--- src/rtl/imem_loader_if.sv ---
`default_nettype none
// ============================================================================
// Module      : imem_loader_if
// Description : Host byte link, CPU fetch address, instruction-memory write
//               port and loader status bundled for the imem_loader block.
// Revision    : 1.0  initial release
// ============================================================================
interface imem_loader_if #(
    parameter int ADDR_W = 6
);
    // host byte link
    logic              load_start;
    logic [7:0]        rx_data;
    logic              rx_valid;
    logic              rx_ready;
    // CPU fetch address and instruction-memory port
    logic [ADDR_W-1:0] pc_a;
    logic [ADDR_W-1:0] imem_a;
    logic              imem_we;
    logic [31:0]       imem_wd;
    // status
    logic              cpu_hold;
    logic              busy;
    logic              done;
    logic              error;

    // loader side
    modport slave (
        input  load_start, rx_data, rx_valid, pc_a,
        output rx_ready, imem_a, imem_we, imem_wd, cpu_hold, busy, done, error
    );

    // host / system side
    modport master (
        output load_start, rx_data, rx_valid, pc_a,
        input  rx_ready, imem_a, imem_we, imem_wd, cpu_hold, busy, done, error
    );
endinterface
`default_nettype wire

--- src/rtl/imem_loader.sv ---
`default_nettype none
// ============================================================================
// Module      : imem_loader
// Description : Boot/reload controller for the instruction memory. Receives a
//               word-count header and big-endian 32-bit words over a byte
//               link, writes them from address 0 while the CPU is held, then
//               returns the memory address to the CPU fetch address.
// Revision    : 1.0  initial release
// ============================================================================
module imem_loader #(
    parameter int ADDR_W       = 6,
    parameter int TIMEOUT      = 65535,
    parameter bit RUN_ON_RESET = 1'b1
) (
    input  wire logic     clk,
    input  wire logic     reset,
    imem_loader_if.slave  bus
);

    localparam int c_DEPTH  = 2 ** ADDR_W;
    localparam int c_IDLE_W = (TIMEOUT < 2) ? 1 : $clog2(TIMEOUT + 1);
    // Counter value at which one more idle cycle means the timeout has expired
    localparam logic [c_IDLE_W-1:0] c_IDLE_LAST =
        c_IDLE_W'((TIMEOUT == 0) ? 0 : TIMEOUT - 1);

    localparam logic [2:0] c_ST_IDLE = 3'd0;
    localparam logic [2:0] c_ST_HDR  = 3'd1;
    localparam logic [2:0] c_ST_DATA = 3'd2;
    localparam logic [2:0] c_ST_RUN  = 3'd3;
    localparam logic [2:0] c_ST_ERR  = 3'd4;
    localparam logic [2:0] c_ST_RESET = RUN_ON_RESET ? c_ST_RUN : c_ST_IDLE;

    // registered state
    logic [2:0]          r_state;
    logic [ADDR_W-1:0]   r_waddr;
    logic [1:0]          r_bidx;
    logic [ADDR_W:0]     r_wcnt;
    logic [c_IDLE_W-1:0] r_idle;
    logic [23:0]         r_asm;
    logic                r_we;
    logic [31:0]         r_wd;
    logic                r_done;

    // next-state values
    logic [2:0]          w_state_nxt;
    logic [ADDR_W-1:0]   w_waddr_nxt;
    logic [1:0]          w_bidx_nxt;
    logic [ADDR_W:0]     w_wcnt_nxt;
    logic [c_IDLE_W-1:0] w_idle_nxt;
    logic [23:0]         w_asm_nxt;
    logic                w_we_nxt;
    logic [31:0]         w_wd_nxt;
    logic                w_done_nxt;

    logic w_in_load;
    logic w_accept;
    logic w_timeout;
    logic w_hdr_bad;
    logic w_last_write;

    // Loading states own the byte link; everything else is derived from state
    assign w_in_load    = (r_state == c_ST_HDR) || (r_state == c_ST_DATA);
    assign w_accept     = bus.rx_valid && w_in_load;
    assign w_timeout    = (TIMEOUT != 0) && w_in_load && !w_accept &&
                          (r_idle == c_IDLE_LAST);
    assign w_hdr_bad    = (bus.rx_data == 8'd0) ||
                          (int'({24'd0, bus.rx_data}) > c_DEPTH);
    // The write cycle of the final word: wcnt reaches 0 on the closing edge
    assign w_last_write = r_we && (r_wcnt == (ADDR_W + 1)'(1));

    assign bus.rx_ready = w_in_load;
    assign bus.busy     = w_in_load;
    assign bus.cpu_hold = (r_state != c_ST_RUN);
    assign bus.error    = (r_state == c_ST_ERR);
    assign bus.imem_a   = (r_state == c_ST_RUN) ? bus.pc_a : r_waddr;
    assign bus.imem_we  = r_we;
    assign bus.imem_wd  = r_wd;
    assign bus.done     = r_done;

    // State register: async reset drops any in-flight write immediately
    always_ff @(posedge clk or posedge reset) begin
        if (reset) begin
            r_state <= c_ST_RESET;
            r_waddr <= '0;
            r_bidx  <= '0;
            r_wcnt  <= '0;
            r_idle  <= '0;
            r_asm   <= '0;
            r_we    <= 1'b0;
            r_wd    <= '0;
            r_done  <= 1'b0;
        end else begin
            r_state <= w_state_nxt;
            r_waddr <= w_waddr_nxt;
            r_bidx  <= w_bidx_nxt;
            r_wcnt  <= w_wcnt_nxt;
            r_idle  <= w_idle_nxt;
            r_asm   <= w_asm_nxt;
            r_we    <= w_we_nxt;
            r_wd    <= w_wd_nxt;
            r_done  <= w_done_nxt;
        end
    end

    // Next-state logic: header check, byte assembly, write sequencing, timeout
    always_comb begin
        w_state_nxt = r_state;
        w_waddr_nxt = r_waddr;
        w_bidx_nxt  = r_bidx;
        w_wcnt_nxt  = r_wcnt;
        w_idle_nxt  = r_idle;
        w_asm_nxt   = r_asm;
        w_we_nxt    = 1'b0;
        w_wd_nxt    = r_wd;
        w_done_nxt  = 1'b0;

        if (w_in_load) begin
            w_idle_nxt = w_accept ? '0 : r_idle + c_IDLE_W'(1);
        end

        case (r_state)
            c_ST_IDLE, c_ST_RUN, c_ST_ERR: begin
                // A byte offered alongside load_start is not accepted here
                if (bus.load_start) begin
                    w_state_nxt = c_ST_HDR;
                    w_waddr_nxt = '0;
                    w_bidx_nxt  = '0;
                    w_idle_nxt  = '0;
                end
            end

            c_ST_HDR: begin
                if (w_accept) begin
                    if (w_hdr_bad) begin
                        w_state_nxt = c_ST_ERR;
                    end else begin
                        w_wcnt_nxt  = (ADDR_W + 1)'(bus.rx_data);
                        w_state_nxt = c_ST_DATA;
                    end
                end else if (w_timeout) begin
                    w_state_nxt = c_ST_ERR;
                end
            end

            c_ST_DATA: begin
                // The edge closing a write cycle advances the address/count
                if (r_we) begin
                    w_waddr_nxt = r_waddr + ADDR_W'(1);
                    w_wcnt_nxt  = r_wcnt - (ADDR_W + 1)'(1);
                end
                // Big-endian assembly; the fourth byte launches the write
                if (w_accept) begin
                    case (r_bidx)
                        2'd0:    w_asm_nxt[23:16] = bus.rx_data;
                        2'd1:    w_asm_nxt[15:8]  = bus.rx_data;
                        2'd2:    w_asm_nxt[7:0]   = bus.rx_data;
                        default: begin
                            w_we_nxt = 1'b1;
                            w_wd_nxt = {r_asm, bus.rx_data};
                        end
                    endcase
                    w_bidx_nxt = r_bidx + 2'd1;
                end
                if (w_last_write) begin
                    w_state_nxt = c_ST_RUN;
                    w_done_nxt  = 1'b1;
                    w_we_nxt    = 1'b0;
                end else if (w_timeout) begin
                    // Any partially assembled word is simply abandoned
                    w_state_nxt = c_ST_ERR;
                end
            end

            default: begin
                w_state_nxt = c_ST_RESET;
            end
        endcase
    end

endmodule
`default_nettype wire

--- src/flat_wrapper.sv ---
// flat-port wrapper written by rule: the top's interface ports become plain ports
module imem_loader_flat 
#(
    parameter int ADDR_W       = 6,
    parameter int TIMEOUT      = 65535,
    parameter bit RUN_ON_RESET = 1'b1
)
  (clk, reset, bus_load_start, bus_rx_data, bus_rx_valid, bus_pc_a, bus_rx_ready, bus_imem_a, bus_imem_we, bus_imem_wd, bus_cpu_hold, bus_busy, bus_done, bus_error);
  imem_loader_if #(.ADDR_W(ADDR_W)) bus_i ();
  input  wire logic clk;
  input  wire logic reset;
  input wire logic [$bits(bus_i.load_start)-1:0] bus_load_start;
  input wire logic [$bits(bus_i.rx_data)-1:0] bus_rx_data;
  input wire logic [$bits(bus_i.rx_valid)-1:0] bus_rx_valid;
  input wire logic [$bits(bus_i.pc_a)-1:0] bus_pc_a;
  output wire logic [$bits(bus_i.rx_ready)-1:0] bus_rx_ready;
  output wire logic [$bits(bus_i.imem_a)-1:0] bus_imem_a;
  output wire logic [$bits(bus_i.imem_we)-1:0] bus_imem_we;
  output wire logic [$bits(bus_i.imem_wd)-1:0] bus_imem_wd;
  output wire logic [$bits(bus_i.cpu_hold)-1:0] bus_cpu_hold;
  output wire logic [$bits(bus_i.busy)-1:0] bus_busy;
  output wire logic [$bits(bus_i.done)-1:0] bus_done;
  output wire logic [$bits(bus_i.error)-1:0] bus_error;
  assign bus_i.load_start = bus_load_start;
  assign bus_i.rx_data = bus_rx_data;
  assign bus_i.rx_valid = bus_rx_valid;
  assign bus_i.pc_a = bus_pc_a;
  assign bus_rx_ready = bus_i.rx_ready;
  assign bus_imem_a = bus_i.imem_a;
  assign bus_imem_we = bus_i.imem_we;
  assign bus_imem_wd = bus_i.imem_wd;
  assign bus_cpu_hold = bus_i.cpu_hold;
  assign bus_busy = bus_i.busy;
  assign bus_done = bus_i.done;
  assign bus_error = bus_i.error;
  imem_loader #(.ADDR_W(ADDR_W), .TIMEOUT(TIMEOUT), .RUN_ON_RESET(RUN_ON_RESET)) u_core (.clk(clk), .reset(reset), .bus(bus_i));
endmodule
--- config.mk ---
export PLATFORM = asap7
export DESIGN_NAME = imem_loader_flat
export DESIGN_NICKNAME = d
export VERILOG_FILES = /design/src/rtl/imem_loader_if.sv /design/src/rtl/imem_loader.sv /design/src/flat_wrapper.sv
export SDC_FILE = /design/constraint.sdc
export NUM_CORES = 1
export LEC_CHECK = 0
export BUFFER_PORTS_ARGS = -buffer_cell BUFx4_ASAP7_75t_R
export CAP_MARGIN = 25
export CORE_MARGIN = 1.5
export CORE_UTILIZATION = 30
export CORNER = TC
export CTS_CLUSTER_SIZE = 12
export DETAILED_ROUTE_END_ITERATION = 8
export PLACE_DENSITY_LB_ADDON = 0.12
export SLEW_MARGIN = 20
export SYNTH_ARGS = -nofsm -noshare
export SYNTH_HDL_FRONTEND = slang
export SYNTH_SLANG_ARGS = --single-unit
--- constraint.sdc ---
# times in ps, capacitances in fF
create_clock -name clk -period 350 [get_ports clk]
set_input_delay 17.5 -clock clk [delete_from_list [all_inputs] [get_ports clk]]
set_output_delay 17.5 -clock clk [all_outputs]
set_load 1 [all_outputs]
* Yosys cells after proc, flatten, opt, wreduce, memory -nomap -nowiden *
Cells that the tools add are included.
W data, S select, Z words.

storage, ports and cells
  register bits after elaboration = 92
  input bits = 18

operators by class
  add/sub/neg operators = 4
  $lt $le $gt $ge = 1
  equality and inequality tests = 14
  multiplexer cells = 27
  bitwise gates (word level) = 1
  reduce and logical (&&, ||, !) cells = 21

operators by type and width
  cell                     number
  $mux W16                 4
  $mux W7                  3
  $mux W6                  3
  $reduce_and A3 Y1        6
  $add A16 B1 Y16 const B  1
  $eq A16 B16 Y1 const B   1
  $mux W3                  5
  $pmux W7 S2              1
  $pmux W6 S2              1
  $pmux W3 S3              1
  $gt A8 B7 Y1 const B     1
  $logic_not A8 Y1         1
  $eq A7 B1 Y1 const B     1
  $sub A7 B1 Y7 const B    1
  $add A6 B1 Y6 const B    1
  $eq A3 B2 Y1 const B     2
  $mux W1                  6
  $ne A2 B1 Y1 const B     3
  $reduce_or A3 Y1         2
  $logic_and A1 B1 Y1      4
  $mux W2                  2
  $ne A2 B2 Y1 const B     2
  $pmux W2 S2              1
  $reduce_and A4 Y1        1
  12 further kinds         14

* Logic depth before layout (Yosys ltp) *
Gate-level depths: netlist of the first run.

  depth after elaboration = 9
  gate-level depth with buffers = 8
  depth with buffers taken out = 6

* Worst setup path before layout of the first run *
No wires, ideal clock.

  path kind = register to register
  start = reg u_core.r_state[0]
  end = reg u_core.r_idle[7]
  setup time = 18.5 ps
  arrival = 286.0 ps
  required time = 331.5 ps
  setup slack = 45.4 ps
  stages on the path, launching flop included = 7
  path buffers = 1
  period minus slack after synthesis = 304.6 ps
  path through = DFFASRHQNx1 BUFx12f XNOR2x1 OR5x1 OR5x1 XOR2x2 AND2x4

on the way
  word-level cells in the longest chain between the ends = 7
  elaborated cells on any way between the ends = 12
  those cells by class = 4 x eq/ne; 4 x mux; 4 x reduce/logical

RTL lines
  element                                       line                RTL
  from (decl)                                   imem_loader.sv:34   logic [2:0] r_state;
  from (signal assigned)                        imem_loader.sv:83   r_state <= c_ST_RESET;
  from (signal assigned)                        imem_loader.sv:93   r_state <= w_state_nxt;
  $eq A3 B1 Y1 or $eq A3 B2 Y1 (tied branches)  imem_loader.sv:62   assign w_in_load = (r_state == c_ST_HDR) || (r_state == c_ST_DATA);
  $logic_or A1 B1 Y1                            imem_loader.sv:62
  $logic_and A1 B1 Y1                           imem_loader.sv:63   assign w_accept = bus.rx_valid && w_in_load;
  $mux W16                                      imem_loader.sv:118  w_idle_nxt = w_accept ? '0 : r_idle + c_IDLE_W'(1);
  $mux W16                                      imem_loader.sv:117  if (w_in_load) begin
  $mux W16                                      imem_loader.sv:124  if (bus.load_start) begin
  $mux W16 *                                    imem_loader.sv:121  case (r_state)
  via u_core.w_idle_nxt[7]                      imem_loader.sv:49   logic [c_IDLE_W-1:0] w_idle_nxt;
  to (signal assigned)                          imem_loader.sv:97   r_idle <= w_idle_nxt;
  to (decl)                                     imem_loader.sv:38   logic [c_IDLE_W-1:0] r_idle;

Mark *: on every way through the listed nets, which the timed path passes. The rest lies on a longest branch.
A chain may end at the register's enable or synchronous reset.

* Final worst setup path of the first run *
  start = reg u_core.r_state[0]
  end = reg u_core.r_idle[13]

Same word-level chain as after synthesis.

==> results.md, run 1 <==
* Global route overflow at 0
* H-tree Lvls at 3
* Core Util, Final at between 30% and 40%
* Clk buf depth at 2
* Sw power at 0.376 mW
* WL/cell at approximately 1.9 um
* Die ar. at about 320 um^2
* # diodes at 0
* Post-Place Cells at 702
* Most frequent cells in the layout: DFFASRHQNx1 (92), TIEHIx1 (92), BUFx4 (70)
* CTS resizes at 0
* Rel. slew slack at around half
* Row count at 55
* Share of layout cells above drive strength 1 at approximately a third
* Fmax at 3030 MHz
* Status: complete, no violations
* Cell Int Power at between 0.6 and 0.7 mW
* Slew Limit Fails at 0
* Final setup violation count at 0
* GRT Overall Usage at under 10%
* CP Capture Type: flop
* Tcrit/Tclk final at a little over nine tenths
* Worst setup margin at approximately 20 ps
* Crit start category: flop
* Global-route wire length before repair at around 2200 um
* Worst r2r src: u_core.r_state[0]$_DFFE_PP1P_
* I/O Pins at 62
* Vias in the first global route at approximately 4300
* Total number of vias at 4590
* Core Area at roughly 220 um^2
* RSZ-0062 raised after global routing: false
* # DRC at 0
* First-pass iteration count of the detailed router at 4
* Pre-CTS WS at 27.7 ps
* Filler cell count in the final layout at about 1100
* Die width at roughly 18 um
* Worst vdd ir at 2760 uV
* Largest net degree at the start of global routing at 57
* Pwr/cell area at 12700 nW/um^2
* Synthesized cell area at ~68 um^2
* CP arrival at around 380 ps
* Register area share after synthesis at between 50% and 60%
* Final Cell Area at around 84 um^2
* Cell taking the most area after synthesis: DFFASRHQNx1
* Final Hold Slack at between 2 and 3 ps
* Initial DRC Count at just over 90
* Reg power frac at between 40% and 50%
* P_leak at 59.2 nW
* Clock Skew at roughly 5.4 ps
* Final Critical Period at approximately 330 ps
* Port Buffers at 61
* Clock power frac at a little under a fifth
* Synth area leaders: DFFASRHQNx1 (52%), OA21x2 (8.7%), NAND2x1 (8.1%)
* Area delta synth->final at 23.6%
* Worst-margin pin slew at between 150 and 200 ps
* Worst-Skew Late Latency at ~66 ps
* DP Area at ~80 um^2
* Worst-path maximum fanout at 10
* Routed wire length at roughly 1400 um
* Starting Density at between 30% and 40%
* CP Class: reg -> reg
* FF-to-FF End: u_core.r_idle[13]$_DFF_PP0_
* Vias per cell at ~6.2
* Comb pwr share at between 30% and 40%
* CTS sink count at 92
* CTS buffer count at 9
* DP HPWL at between 900 and 1000 um
* Die span in y at approximately 18 um
* Hold Vio Cnt, Final at 0
* Root Buffer: BUFx4
* Syn avg cell area at about 0.15 um^2
* Max-Cap Viols at 0
* Required @ worst endpoint at 401 ps
* Clock Pin Slew Worst Setup and Hold Paths at between 30 and 40 ps
* Post-synth cell types at 35
* Non-Filler Instances at roughly 740
* Reg2reg setup slack at between 20 and 25 ps
* CTS tree: done
* Placer Congestion at 0.516
* Setup TNS at 0 ps
* Ys Warns at 1
* Nets@finish at around 640
* Reg2Reg Depth at 7
* Switch share at between 30% and 40%
* Power, Total at roughly 1.1 mW
* Share of the synthesized area in the top cell type at around half
* Worst Hold Class: in -> async
* Final ANT Viol Nets at 0
* Count of state elements after synthesis at just over 90
* Syn Inst Count at 450
==> layout make-up <==
type,count,area [um^2],area share (%)
repair buffers,94,8.95,10.7
tie cells,92,4.02,4.81
inverters,53,2.41,2.87
clock buffers,13,1.65,1.97
multi-input cells,281,28.3,33.8
well taps,110,3.21,3.83
flip-flops and latches,92,34.9,41.7
clock inverters,3,0.321,0.383
==> state kept, by name, indices dropped and copies added (netlist names) <==
register	cells
u_core.r_waddr	6
u_core.r_asm	24
u_core.r_state	3
u_core.bus.done	1
u_core.bus.imem_wd	32
u_core.r_wcnt	7
u_core.r_idle	16
u_core.bus.imem_we	1
u_core.r_bidx	2
==> repair_timing <==
item                       in CTS  in global routing
hold buffers                   16                  3
setup buffers                   1                  0
setup endpoints to repair       6                  0
hold endpoints to repair       79                  5
==> logic make-up after synthesis <==
| logic type | synth area share [%] |
|---|---|
| AOI/OAI and AO/OA | 18.2 |
| DFF | 51.5 |
| and+or+nand+nor | 21.4 |
| xor gates and xnor gates | 2.15 |
| other | 0.0646 |
| buffers and inverters | 6.68 |
==> worst max-delay path by stage <==
| stage | to | from |
|---|---|---|
| 2_1_floorplan | u_core.r_idle[7]$_DFF_PP0_ | u_core.r_state[0]$_DFFE_PP1P_ |
| 3_3_place_gp | u_core.r_idle[13]$_DFF_PP0_ | u_core.r_state[0]$_DFFE_PP1P_ |
| 3_5_place_dp | u_core.r_idle[13]$_DFF_PP0_ | u_core.r_state[0]$_DFFE_PP1P_ |
| 4_1_cts | u_core.r_idle[13]$_DFF_PP0_ | u_core.r_state[0]$_DFFE_PP1P_ |
| 5_1_grt | bus_imem_a[2] | u_core.r_state[0]$_DFFE_PP1P_ |
| 6_report | u_core.r_idle[13]$_DFF_PP0_ | u_core.r_state[0]$_DFFE_PP1P_ |
==> worst max-delay path: stages, from the launching register on <==
cell         delay (ps)
DFFASRHQNx1          77
BUFx3                34
XNOR2x1              22
OR5x1                51
BUFx3                30
OR4x1                45
XOR2x2               36
AND2x2               19
==> power by group through the flow <==
stage                     logic, mW  clock network [mW]  registers [mW]
final                         0.423               0.203           0.439
after global routing          0.448               0.216           0.445
after CTS                     0.427               0.207           0.440
after detailed placement      0.415                   0           0.450
after global placement        0.414                   0           0.451
after floorplan               0.340                   0           0.434
==> metal layers <==
metal | routed length [um] | share of wire (%) | up-vias | global-route usage, %
M1 | - | - | 1754 | -
M6 | 0 | 0 | 0 | 0
M7 | 0 | 0 | - | 0
M2 | 606 | 43 | 2617 | 12.5
M3 | 660 | 47 | 179 | 10.4
M4 | 94 | 6.7 | 40 | 1.69
M5 | 35 | 2.5 | 0 | 1.44
==> Yosys cell counts <==
| cell | n |
|---|---|
| INVx1 | 49 |
| XNOR2x2 | 1 |
| XOR2x2 | 7 |
| AOI21x1 | 6 |
| AND3x1 | 19 |
| AO31x2 | 2 |
| AO221x1 | 2 |
| OR2x2 | 7 |
| BUFx6f | 2 |
| OAI22x1 | 6 |
| OA33x2 | 1 |
| NAND2x1 | 63 |
| BUFx4f | 2 |
| AND4x1 | 2 |
| OR5x1 | 5 |
| OA211x2 | 7 |
| AOI22x1 | 2 |
| OR4x1 | 10 |
| AO21x1 | 19 |
| AOI221x1 | 1 |
| AND2x2 | 18 |
| AND3x2 | 4 |
| INVx2 | 4 |
| AND5x1 | 2 |
| OR3x1 | 20 |
| BUFx12f | 1 |
| OAI21x1 | 8 |
| BUFx2 | 15 |
| AND2x4 | 1 |
| BUFx3 | 3 |
| XNOR2x1 | 1 |
| NOR2x1 | 9 |
| OA21x2 | 58 |
| TIEHIx1 | 1 |
| DFFASRHQNx1 | 92 |
Power figures use the tool's default switching activity.
==> run 2: changes to the inputs <==
clock period = 310 ps   (was 350 ps; I/O delays follow)
==> results.md, run 2 (synthesis results as in run 1) <==
* Vias in the first global route at 4355 (+0.72%)
* Final ANT Viol Nets at 0 (unchanged)
* P_leak at 62.2 nW (+5.1%)
* Nets@finish at 657 (+2.5%)
* # DRC at 0 (unchanged)
* Root Buffer: BUFx4
* Clk buf depth at 2 (unchanged)
* Final setup violation count at 0 (unchanged)
* Core Area at 222 um^2 (unchanged)
* CP Class: reg -> reg
* Tcrit/Tclk final at 97.7% (+3.4 points)
* Worst-path maximum fanout at 10 (unchanged)
* FF-to-FF End: u_core.r_idle[13]$_DFF_PP0_
* Clock Skew at 4.70 ps (-0.679 ps)
* Max reg flops at 32 (unchanged)
* Status: complete, no violations
* Crit start category: flop
* Post-Place Cells at 710 (+1.1%)
* CP arrival at 353 ps (-27 ps)
* Required @ worst endpoint at 360 ps (-40 ps)
* CTS tree: done
* I/O Pins at 62 (unchanged)
* Global-route wire length before repair at 2320 um (+3.9%)
* Slew Limit Fails at 0 (unchanged)
* Final Cell Area at 85.6 um^2 (+2.2%)
* Worst-margin pin slew at 158 ps (-1.73 ps)
* Worst-Skew Late Latency at 66 ps (about the same)
* Area delta synth->final at 26.4%
* M3 Usage GRT at 11.0% (+0.60 points)
* Worst r2r src: u_core.r_state[0]$_DFFE_PP1P_
* Placer Congestion at 0.524 (+1.5%)
* GR peak layer: M2
* GRT M2 Usage at 13.2% (+0.73 points)
* Max-Cap Viols at 0 (unchanged)
* Fmax at 3300 MHz (+8.9%)
* GRT Overall Usage at 5.60% (+0.29 points)
* Largest net degree at the start of global routing at 50 (-12%)
* Pre-CTS WS at 17.2 ps (-10.4 ps)
* DP Area at 81.0 um^2 (+0.94%)
* Global route overflow at 0 (unchanged)
* Final Hold Slack at 2.93 ps (+0.345 ps)
* DP HPWL at 1000 um (+2.3%)
* Power, Total at 1.22 mW (+15%)
* Worst setup margin at 7.15 ps (-13.0 ps)
* Pwr/cell area at 14300 nW/um^2 (+12%)
* Rel. slew slack at 50.5% (+0.54 points)
* Share of layout cells above drive strength 1 at 37.3% (+2.1 points)
* Clock Pin Slew Worst Setup and Hold Paths at 30 ps (about the same)
* Vias per cell at 6.27 (+0.84%)
* Die width at 18.0 um (unchanged)
* Port Buffers at 61 (unchanged)
* CTS sink count at 92 (unchanged)
* H-tree Lvls at 3 (unchanged)
* Final Critical Period at 303 ps (-27.0 ps)
* Reg2Reg Depth at 7 (unchanged)
* Multi-input gate area in the final layout at 28.4 um^2 (+0.62%)
* Die span in y at 18.0 um (unchanged)
* Initial DRC Count at 107 (+16%)
* Worst vdd ir at 2920 uV (+5.8%)
* # diodes at 0 (unchanged)
* M4 GRT Util at 1.81% (+0.12 points)
* CP Capture Type: flop
* Most frequent cells in the layout: DFFASRHQNx1 (92), TIEHIx1 (92), BUFx4 (70)
* Total number of vias at 4729 (+3.0%)
* RSZ-0062 raised after global routing: true
* Die ar. at 325 um^2 (unchanged)
* Reg2reg setup slack at 7 ps (-13 ps)
* Register area at 34.9 um^2 (unchanged)
* CTS buffer count at 9 (unchanged)
* Hold Vio Cnt, Final at 0 (unchanged)
* Starting Density at 30.5% (unchanged)
* Routed wire length at 1460 um (+4.7%)
* Worst Hold Class: in -> async
* Row count at 55 (unchanged)
* Non-Filler Instances at 754 (+2.2%)
* First-pass iteration count of the detailed router at 4 (unchanged)
* WL/cell at 1.94 um (+2.4%)
* Filler cell count in the final layout at 1124 (+5.0%)
-- run 2: cell count changes in the layout (fill, tap and decap cells not counted), moves of 2 or more --
cell,previous run,this run
BUFx3,12,19
BUFx2,19,24
BUFx6f,2,6
BUFx8,3,0
INVx3,1,4
INVx2,4,2
-- run 2: metrics by stage --
step	util, %	TNS [ps]
after floorplan	-	0
after global placement	36.5	0
after detailed placement	36.5	0
after CTS	38.5	0
after global routing	38.5	-0.303
final	38.5	0
-- run 2: per-layer routing --
metal  share of wire (%)  wire [um]
M3                    49        714
M7                     0          0
M6                     0          0
M5                   2.5         36
M2                    42        616
M4                   6.5         95
-- run 2: report_power, final --
| group | switching (mW) | internal [mW] | total (mW) |
|---|---|---|---|
| Sequential | 0.0722 | 0.418 | 0.490 |
| Combinational | 0.237 | 0.276 | 0.514 |
| Clock | 0.130 | 0.0891 | 0.219 |
| Total | 0.439 | 0.783 | 1.22 |
-- run 2: repair_timing --
item / 4_1_cts / 5_1_grt
resized for setup: 7 / 5
pin swaps: 2 / 0
hold endpoints to repair: 82 / 3
hold buffers: 23 / 1
setup buffers: 5 / 0
gates cloned: 0 / 0
endpoints found under the setup margin: 6 / 9
-- run 2: worst max path at each step --
stage                     slack (ps)                           to                          start
after detailed placement          17   u_core.r_idle[7]$_DFF_PP0_  u_core.r_state[0]$_DFFE_PP1P_
after global routing            -0.3  u_core.r_idle[13]$_DFF_PP0_  u_core.r_state[0]$_DFFE_PP1P_
after floorplan                    5   u_core.r_idle[7]$_DFF_PP0_  u_core.r_state[0]$_DFFE_PP1P_
after CTS                        0.6                bus_imem_a[3]  u_core.r_state[1]$_DFFE_PP1P_
after global placement            16   u_core.r_idle[7]$_DFF_PP0_  u_core.r_state[1]$_DFFE_PP1P_
final                              7  u_core.r_idle[13]$_DFF_PP0_  u_core.r_state[0]$_DFFE_PP1P_
-- run 2: worst max-delay path, stage by stage (launching register included) --
cell,delay [ps]
DFFASRHQNx1,68
BUFx3,26
XNOR2x1,19
OR5x1,46
BUFx6f,26
OR4x1,44
XOR2x2,36
AND2x2,19
-- run 2: layout make-up --
cell class,count,area share (%)
Inverter,53,2.90
Sequential cell,92,40.8
Clock buffer,11,1.55
Tap cell,110,3.75
Clock inverter,5,0.818
Multi-Input combinational cell,281,33.2
Tie cell,92,4.70
Timing Repair Buffer,110,12.3
==> run 3: changes to the inputs <==
PLACE_DENSITY_LB_ADDON = not set   (was 0.12)
SETUP_SLACK_MARGIN = 20.0   (was not set)
==> results.md, run 3 (synthesis results as in run 1) <==
* CP Capture Type: flop
* Final setup violation count at 0 (unchanged)
* Worst-path maximum fanout at 9 (-1)
* CTS tree: done
* Clock Skew at 4.94 ps (+0.242 ps)
* First-pass iteration count of the detailed router at 3 (-1)
* Die ar. at 325 um^2 (unchanged)
* Die width at 18.0 um (unchanged)
* Pre-CTS WS at 18.4 ps (+1.17 ps)
* Routed wire length at 1510 um (+3.5%)
* Port Buffers at 61 (unchanged)
* Cell Int Power at 0.812 mW (+3.6%)
* Final ANT Viol Nets at 0 (unchanged)
* Clock power frac at 17.6% (-0.3 points)
* Reg power frac at 38.1% (-2.0 points)
* Vias in the first global route at 4561 (+4.7%)
* Worst setup margin at 13.7 ps (+6.57 ps)
* Share of layout cells above drive strength 1 at 39.6% (+2.4 points)
* Global route overflow at 0 (unchanged)
* Status: complete, no violations
* # DRC at 0 (unchanged)
* Slew Limit Fails at 0 (unchanged)
* Largest net degree at the start of global routing at 48 (-4.0%)
* # diodes at 0 (unchanged)
* Filler cell count in the final layout at 1080 (-3.9%)
* Initial DRC Count at 126 (+18%)
* Row count at 55 (unchanged)
* Worst-Skew Late Latency at 68 ps (+2 ps)
* Die span in y at 18.0 um (unchanged)
* Worst-margin pin slew at 155 ps (-3.06 ps)
* Rel. slew slack at 51.5% (+0.96 points)
* RSZ-0062 raised after global routing: true
* CTS buffer count at 9 (unchanged)
* Most frequent cells in the layout: DFFASRHQNx1 (92), TIEHIx1 (92), BUFx4 (64)
* Sw power at 0.472 mW (+7.5%)
* Clock Pin Slew Worst Setup and Hold Paths at 29 ps (about the same)
* Global-route wire length before repair at 2330 um (+0.60%)
* Fmax at 3380 MHz (+2.2%)
* Total number of vias at 4997 (+5.7%)
* Critical Path Max Stage Delay at 69 ps (about the same)
* CTS sink count at 92 (unchanged)
* CP arrival at 348 ps (-5 ps)
* Clk buf depth at 2 (unchanged)
* Core Area at 222 um^2 (unchanged)
* Worst vdd ir at 3950 uV (+35%)
* Switch share at 36.8% (+0.84 points)
* Worst Hold Class: in -> reg
* Setup TNS at 0 ps (unchanged)
* DP HPWL at 1010 um (+0.74%)
* Hold Vio Cnt, Final at 0 (unchanged)
* CP Class: reg -> reg
* GRT Overall Usage at 5.55% (-0.054 points)
* Worst-path cell chain: BUFx3 > XNOR2x1 > OR5x1 > BUFx6f > OR4x1 > XOR2x2 > AND2x2
* Reg2reg setup slack at 14 ps (+7 ps)
* I/O Pins at 62 (unchanged)
* Comb pwr share at 44.3% (+2.3 points)
* Pwr/cell area at 14400 nW/um^2 (+0.91%)
* H-tree Lvls at 3 (unchanged)
* Area delta synth->final at 31.5%
* Max reg flops at 32 (unchanged)
* Nets@finish at 674 (+2.6%)
* Required @ worst endpoint at 362 ps (+2 ps)
* P_leak at 69.0 nW (+11%)
* Crit start category: flop
* Root Buffer: BUFx4
* Max-Cap Viols at 0 (unchanged)
* Placer Congestion at 0.551 (+5.3%)
* Core Util, Final at 40.1% (+1.6 points)
* Slowest-stage cell, CP: DFFASRHQNx1
* Starting Density at 30.5% (unchanged)
* Tcrit/Tclk final at 95.6% (-2.1 points)
* Vias per cell at 6.48 (+3.3%)
* WL/cell at 1.96 um (+1.2%)
* Final Critical Period at 296 ps (-6.57 ps)
==> run 3: cell types whose count changed in the layout (fill, tap and decap cells not counted), sizes merged <==
cell,change
OR2,+1
INV,-1
BUF,+15
CKINVDC,+2
==> run 3: repair_timing <==
action	4_1_cts	5_1_grt
endpoints found under the setup margin	41	61
resized for setup	32	20
setup buffers	10	7
hold buffers	23	0
gates cloned	1	4
pin swaps	6	4
hold endpoints to repair	80	0
==> run 3: worst paths after layout <==
path	to	depth (start not counted)	from
worst min-delay path	u_core.r_bidx[0]$_DFFE_PP0P_	4	bus_rx_valid
worst min register to register	u_core.r_wcnt[4]$_DFFE_PP0P_	1	u_core.r_wcnt[4]$_DFFE_PP0P_
worst max register to register	u_core.r_idle[13]$_DFF_PP0_	7	u_core.r_state[1]$_DFFE_PP1P_
worst max-delay path	u_core.r_idle[13]$_DFF_PP0_	7	u_core.r_state[1]$_DFFE_PP1P_
min in group asynchronous	u_core.bus.imem_wd[14]$_DFFE_PP0P_	4	reset
max in group asynchronous	u_core.bus.imem_wd[22]$_DFFE_PP0P_	5	reset
==> run 3: layer usage <==
layer	GRT usage, %	up-vias	routed length, um
M4	1.82	40	124
M7	0	-	0
M5	1.24	2	34
M1	-	1821	-
M2	12.5	2883	575
M3	11.4	251	776
M6	0.0760	0	1
==> run 3: worst max-delay path, delay by kind of cell (launching register included) <==
family	cells	cell delay (ps)
buffers and inverters	2	52
DFF	1	69
and+or+nand+nor	3	105
xor gates and xnor gates	2	54
==> run 3: layout make-up <==
cell class                      count  area, um^2  area share [%]
Clock buffer                       10        1.12            1.26
Clock inverter                      6        1.34            1.51
Inverter                           53        2.55            2.87
Multi-Input combinational cell    282        29.0            32.6
Sequential cell                    92        34.9            39.2
Tap cell                          110        3.21            3.60
Tie cell                           92        4.02            4.52
Timing Repair Buffer              126        12.9            14.5
==> run 3: per-stage QoR <==
| step | hold slack [ps] | instances | area, um^2 | total power, mW |
|---|---|---|---|---|
| final | 3.70 | 771 | 89.0 | 1.28 |
| after global routing | 1.86 | 771 | 89.0 | 1.33 |
| after CTS | 0.886 | 760 | 87.3 | 1.27 |
| after detailed placement | 56.5 | 710 | 81.2 | 0.993 |
| after global placement | 56.0 | 710 | 81.2 | 0.986 |
| after floorplan | 21.9 | 541 | 71.7 | 0.873 |
==> run 3: power groups by stage <==
stage / combinational [mW] / sequential, mW / clock (mW)
4_1_cts: 0.552 / 0.489 / 0.229
3_3_place_gp: 0.486 / 0.499 / 0
5_1_grt: 0.595 / 0.496 / 0.240
3_5_place_dp: 0.493 / 0.501 / 0
6_report: 0.569 / 0.490 / 0.225
2_1_floorplan: 0.384 / 0.489 / 0
